## config.mk

```make
export PLATFORM = ihp-sg13g2
export DESIGN_NAME = program_loader
export DESIGN_NICKNAME = d
export VERILOG_FILES = /design/src/rtl/program_loader.sv
export SDC_FILE = /design/constraint.sdc
export NUM_CORES = 1
export LEC_CHECK = 0
export BUFFER_PORTS_ARGS = -buffer_cell sg13g2_buf_2
export CAP_MARGIN = 15
export CORE_MARGIN = 17
export CORE_UTILIZATION = 35
export DETAILED_ROUTE_END_ITERATION = 6
export GPL_TIMING_DRIVEN = 1
export PLACE_DENSITY = 0.55
export SLEW_MARGIN = 10
export SYNTH_ARGS = -nofsm -noshare
export SYNTH_HDL_FRONTEND = slang
export SYNTH_SLANG_ARGS = --single-unit
```

## constraint.sdc

```tcl
create_clock -name clk -period 1.9 [get_ports clk]
set_clock_uncertainty 0.15 [all_clocks]
set_input_delay 0.19 -clock clk [delete_from_list [all_inputs] [get_ports clk]]
set_output_delay 0.19 -clock clk [all_outputs]
set_load 0.1 [all_outputs]
```

## src/rtl/program_loader.sv

```systemverilog
// program_loader: streams little-endian bytes into instruction memory as 32-bit words and holds the core in reset until a load completes.
// Define CHECKSUM_EN to require a trailing XOR checksum byte before the core is released.
module program_loader #(
   parameter int ADDR_W = 8
) (
   input  logic              clk,
   input  logic              rst,
   input  logic              start,
   input  logic [ADDR_W:0]   num_words,
   input  logic              byte_valid,
   input  logic [7:0]        byte_data,
   output logic              byte_ready,
   output logic              imem_we,
   output logic [ADDR_W-1:0] imem_addr,
   output logic [31:0]       imem_wdata,
   output logic              core_rst,
   output logic              busy,
   output logic              done,
   output logic              error
);
   localparam logic [ADDR_W:0] CAP = {1'b1, {ADDR_W{1'b0}}};
   typedef enum logic [2:0] {
      IDLE,
      RECV,
      WRITE,
`ifdef CHECKSUM_EN
      CHECK,
`endif
      DONE,
      ERR
   } state_t;
   state_t          state, state_n;
   logic [1:0]      bcnt;
   logic [ADDR_W:0] nw, widx;
   logic [31:0]     word;
   logic            take, idle_like, start_ok, last;
`ifdef CHECKSUM_EN
   logic [7:0]      xsum;
`endif
   assign take      = byte_valid && byte_ready;
   assign idle_like = state == IDLE || state == DONE || state == ERR;
   assign start_ok  = num_words != '0 && num_words <= CAP;
   // widx is one bit wider than the address so a full 2^ADDR_W load is detected without wrapping
   assign last      = widx + 1'b1 == nw;
   always_comb begin
      state_n  = state;
`ifdef CHECKSUM_EN
      byte_ready = state == RECV || state == CHECK;
      busy       = state == RECV || state == WRITE || state == CHECK;
`else
      byte_ready = state == RECV;
      busy       = state == RECV || state == WRITE;
`endif
      imem_we  = state == WRITE;
      done     = state == DONE;
      error    = state == ERR;
      core_rst = state != DONE;
      if (idle_like && start)
         state_n = start_ok ? RECV : ERR;
      else
         case (state)
            RECV:    if (take && bcnt == 2'd3) state_n = WRITE;
`ifdef CHECKSUM_EN
            WRITE:   state_n = last ? CHECK : RECV;
            CHECK:   if (take) state_n = byte_data == xsum ? DONE : ERR;
`else
            WRITE:   state_n = last ? DONE : RECV;
`endif
            default: ;
         endcase
   end
   always_ff @(posedge clk) begin
      if (rst) begin
         state      <= IDLE;
         bcnt       <= '0;
         nw         <= '0;
         widx       <= '0;
         word       <= '0;
         imem_addr  <= '0;
         imem_wdata <= '0;
`ifdef CHECKSUM_EN
         xsum       <= '0;
`endif
      end else begin
         state <= state_n;
         if (idle_like && start && start_ok) begin
            nw   <= num_words;
            bcnt <= '0;
            widx <= '0;
`ifdef CHECKSUM_EN
            xsum <= '0;
`endif
         end
         // bytes shift in from the top so byte 0 lands in bits [7:0] after four transfers
         if (state == RECV && take) begin
            bcnt <= bcnt + 1'b1;
            word <= {byte_data, word[31:8]};
`ifdef CHECKSUM_EN
            xsum <= xsum ^ byte_data;
`endif
            if (bcnt == 2'd3) begin
               imem_addr  <= widx[ADDR_W-1:0];
               imem_wdata <= {byte_data, word[31:8]};
            end
         end
         if (state == WRITE) widx <= widx + 1'b1;
      end
   end
endmodule

```

======== After elaboration in Yosys (flattened, before gate mapping) ========
Cells that the tools add are included.
Widths: inputs -> output; s select.
word-level totals
  register bits after elaboration ......... 95
  input bits .............................. 21
  output and inout bits ................... 46
  word-level logic and storage cells ...... 43
cells by class
  add/subtract/negate cells ............... 2
  magnitude comparators ................... 1
  eq/ne operators ......................... 8
  multiplexer cells ....................... 9
  reduce and logical (&&, ||, !) cells .... 16
operators with widths
  cell                 number
  $mux 9               2
  $add 9x1->9 const B  1
  $eq 9x9->1           1
  $le 9x9->1 const B   1
  $mux 3               3
  $reduce_bool 9->1    1
  $eq 3x2->1 const B   2
  $logic_and 1x1->1    6
  $mux 2               3
  $pmux 3 s2           1
  $reduce_and 2->1     2
  $reduce_bool 2->1    2
  $eq 3x1->1 const B   1
  $eq 3x3->1 const B   1
  $logic_not 3->1      1
  $logic_or 1x1->1     3
  $ne 3x1->1 const B   1
  $ne 3x2->1 const B   1
  $reduce_bool 3->1    1
  $add 2x1->2 const B  1
  $eq 2x2->1 const B   1

======== Longest topological paths before layout ========
  word-level depth ........................ 7
  mapped depth ............................ 7
  depth with buffers taken out ............ 6

======== Worst setup path after synthesis ========
OpenSTA, ideal clock, no wires.
  kind .................................... register to output
  start ................................... register state[1]
  end ..................................... output done
  arrival time ............................ 1613 ps
  required time ........................... 1560 ps
  path slack .............................. -53 ps
  cell stages (with the launch flop) ...... 3
  path buffers ............................ 0
  cell sequence ........................... dfrbpq_1 nand3b_1 inv_1
on the way
  longest elaborated chain between the ends .. 1
ends and longest elaborated chain
  element                 RTL line  RTL
  from (decl)             32        state_t state, state_n;
  from (signal assigned)  85        state <= state_n;
  $eq 3x2->1              55        done = state == DONE;
  to (decl)               18        output logic done,
Every way passes these cells.

======== Worst setup path in the final report ========
  start ................................... register state[1]
  end ..................................... output busy
on the way
  longest elaborated chain between the ends .. 2
  elaborated cells between the ends (all ways) .. 3
  classes of those cells .................. eq/ne: 2; reduce/logical: 1
ends and longest elaborated chain
  element                                   RTL line  RTL
  $eq 3x1->1 or $eq 3x2->1 (tied branches)  52        busy = state == RECV || state == WRITE;
  $logic_or 1x1->1 (*)                      52
  to (decl)                                 17        output logic busy,
Mark *: on every way between the ends. The rest lies on a longest branch, timed or not.

==> metrics <==
DIE WIDTH=180 µm; CTS tree=done; num tapcells=0; Syn Std Cell Area=7440 µm²; worst slew pin tran=approximately 290 ps; DRT antenna net count=0; Seq. cell area=4260 µm²; Num CTS Buffers=17; Clock Pin Slew Worst Setup and Hold Paths=30 ps; router iterations before antenna repair=4; final core utilization=46.9%; post-DR wirelength/cell=21.3 µm; R2R setup slack=370 ps; CP Max Fanout=7; max-cap viol count=0; Reg-to-Reg End=imem_wdata[20]$_SDFFE_PP0P_; total grt overflow=0; FF+latch count, synth=between 80 and 90; Setup crit end kind=primary output; R2R Path Start=state[0]$_SDFFE_PP0P_; failing checks=max-fanout violations; # IOs=67; residual DRC count=0; CTS max path bufs=2; LEAKAGE=740 nW; RSZ-0062 raised after global routing=no; Yosys cell types=30; syn_area_per_cell=~17 µm²; Fillers=1,261; register area share after synthesis=~57%; Setup crit end=busy; vias in the first global route=3,571; FF-to-FF path depth=6; Worst Path Required=1560 ps; worst skew pair latency=300 ps; Synth Flop Type=dfrbpq_1; row cnt=38; initial drt markers=157; yosys warns=1; Finished Cell Area=~9800 µm²; crit share post-route=86.6%; DP HPWL=approximately 11 mm; area of the core=20,900 µm²; maximum VDD drop=5.25 mV; CTS hold repair buffers=10; Critical Path Start Type=flip-flop; hold path start=start; Cell Pwr Density=463 nW/µm²; # setup viols final=0; FMAX=607 MHz; CP startpoint=state[1]$_SDFFE_PP0P_; initial core utilization=a little over a third; antenna cells=0; Post-Route WL=between 10 and 15 mm; Worst Setup Path Type=reg2out; Final Hold Fails=0; I/O Buffers=66; class of the worst hold path=in2reg; worst endpoint data arrival time=1310 ps; Global Route Usage Sum=around 6.1%; Setup Fix Bufs, Post-CTS=0; Clock Sinks=87; H-tree Lvls=4; Die Area=about 32,000 µm²; outcome=complete, but fails checks; clock root buffer=buf_8; most frequent cells in the layout=nand2_1, dfrbpq_1, tiehi, a21oi_1, buf_2; Multi-input gate area=2840 µm²; max-fanout violation count=1; routed vias/inst=5.16; Final Net Count=between 600 and 700; fraction of layout cells with a size suffix above 1=between 10% and 20%; minimum clock period=around 1600 ps; most common cell after layout, fill and taps aside=nand2_1; first-pass GRT wire length=22.3 mm; max-slew violations=0; cell count after synthesis=445; setup TNS=0 ps; final RePlAce weighted congestion=0.506; largest net degree at the start of global routing=17; DP Area=roughly 8700 µm²; relative slew slack=88.5%; Die Ht=180 µm; initial antenna violation count=0; PostCTS Resize Cnt=0; area grow syn2layout=31.8%; via count=between 3,000 and 4,000
area by class of cell:
class,instances,area share (%)
sequential,87,43.5
tie,87,6.44
timing repair buffer,128,12.4
inverter,11,0.629
multi-input combinational,316,28.9
clock buffer,17,7.64
clock inverter,9,0.500
worst min path at each step:
stage	end	slack, ps	depth (start not counted)
finish	state[0]$_SDFFE_PP0P_	40	4
global route	state[0]$_SDFFE_PP0P_	40	4
CTS	nw[7]$_SDFFE_PP0P_	2	3
detailed placement	bcnt[1]$_SDFFE_PP0P_	140	2
global placement	bcnt[1]$_SDFFE_PP0P_	140	2
floorplan	imem_wdata[0]$_SDFFE_PP0P_	120	2
kinds of logic after synthesis:
logic type                share of synthesized area [%]
DFF                                                57.3
other                                            0.0975
muxes                                              2.93
buffers and inverters                              4.49
xor gates and xnor gates                           1.17
AOI/OAI and AO/OA                                  12.5
and+or+nand+nor                                    21.6
synth_stat cells (all sizes together), types with 3 or more instances:
master | count | area share, %
nand3b | 4 | 0.68
mux2 | 12 | 2.9
nor2b | 6 | 0.73
nor3 | 4 | 0.49
nand2b | 5 | 0.61
a21oi | 83 | 10
xnor2 | 4 | 0.78
nand3 | 10 | 1.2
nand4 | 4 | 0.59
inv | 11 | 0.80
nor2 | 5 | 0.49
and2 | 12 | 1.5
or2 | 9 | 1.1
a21o | 3 | 0.51
buf | 30 | 3.7
o21ai | 7 | 0.85
dfrbpq | 87 | 57
nand2 | 135 | 13
a221oi | 4 | 0.78
critical path, cell delays in order (launching register included):
cell and delay [ps]:
dfrbpq_1 240, nor2b_1 150, nand2b_1 150, inv_1 150, or2_1 110, buf_2 210
per-layer routing:
metal	track usage (%)	routed length (µm)	vias to the layer above
Metal1	-	-	1876
Metal2	14.8	7360	1465
Metal3	10.2	6460	33
Metal4	0	142	5
Metal5	0	9	-
power by group:
part / switching, mW / internal, mW / total [mW]
Clock: 0.588 / 1.27 / 1.86
Combinational: 0.0954 / 0.0702 / 0.166
Sequential: 0.0104 / 2.50 / 2.51
through the flow:
stage	power (mW)	setup slack, ps	instances	hold slack (ps)
after global routing	4.67	144	655	37.6
after floorplan	2.63	13.6	531	123
after detailed placement	2.68	314	611	138
after global placement	2.68	336	611	135
after CTS	4.57	242	647	1.51
final	4.54	254	655	42.9
sequential cells by signal, indices dropped and copies added, names as in the netlist:
register / count
bcnt: 2
imem_addr: 8
imem_wdata: 32
nw: 9
state: 3
widx: 9
word: 24
Power figures use the tool's default switching activity.
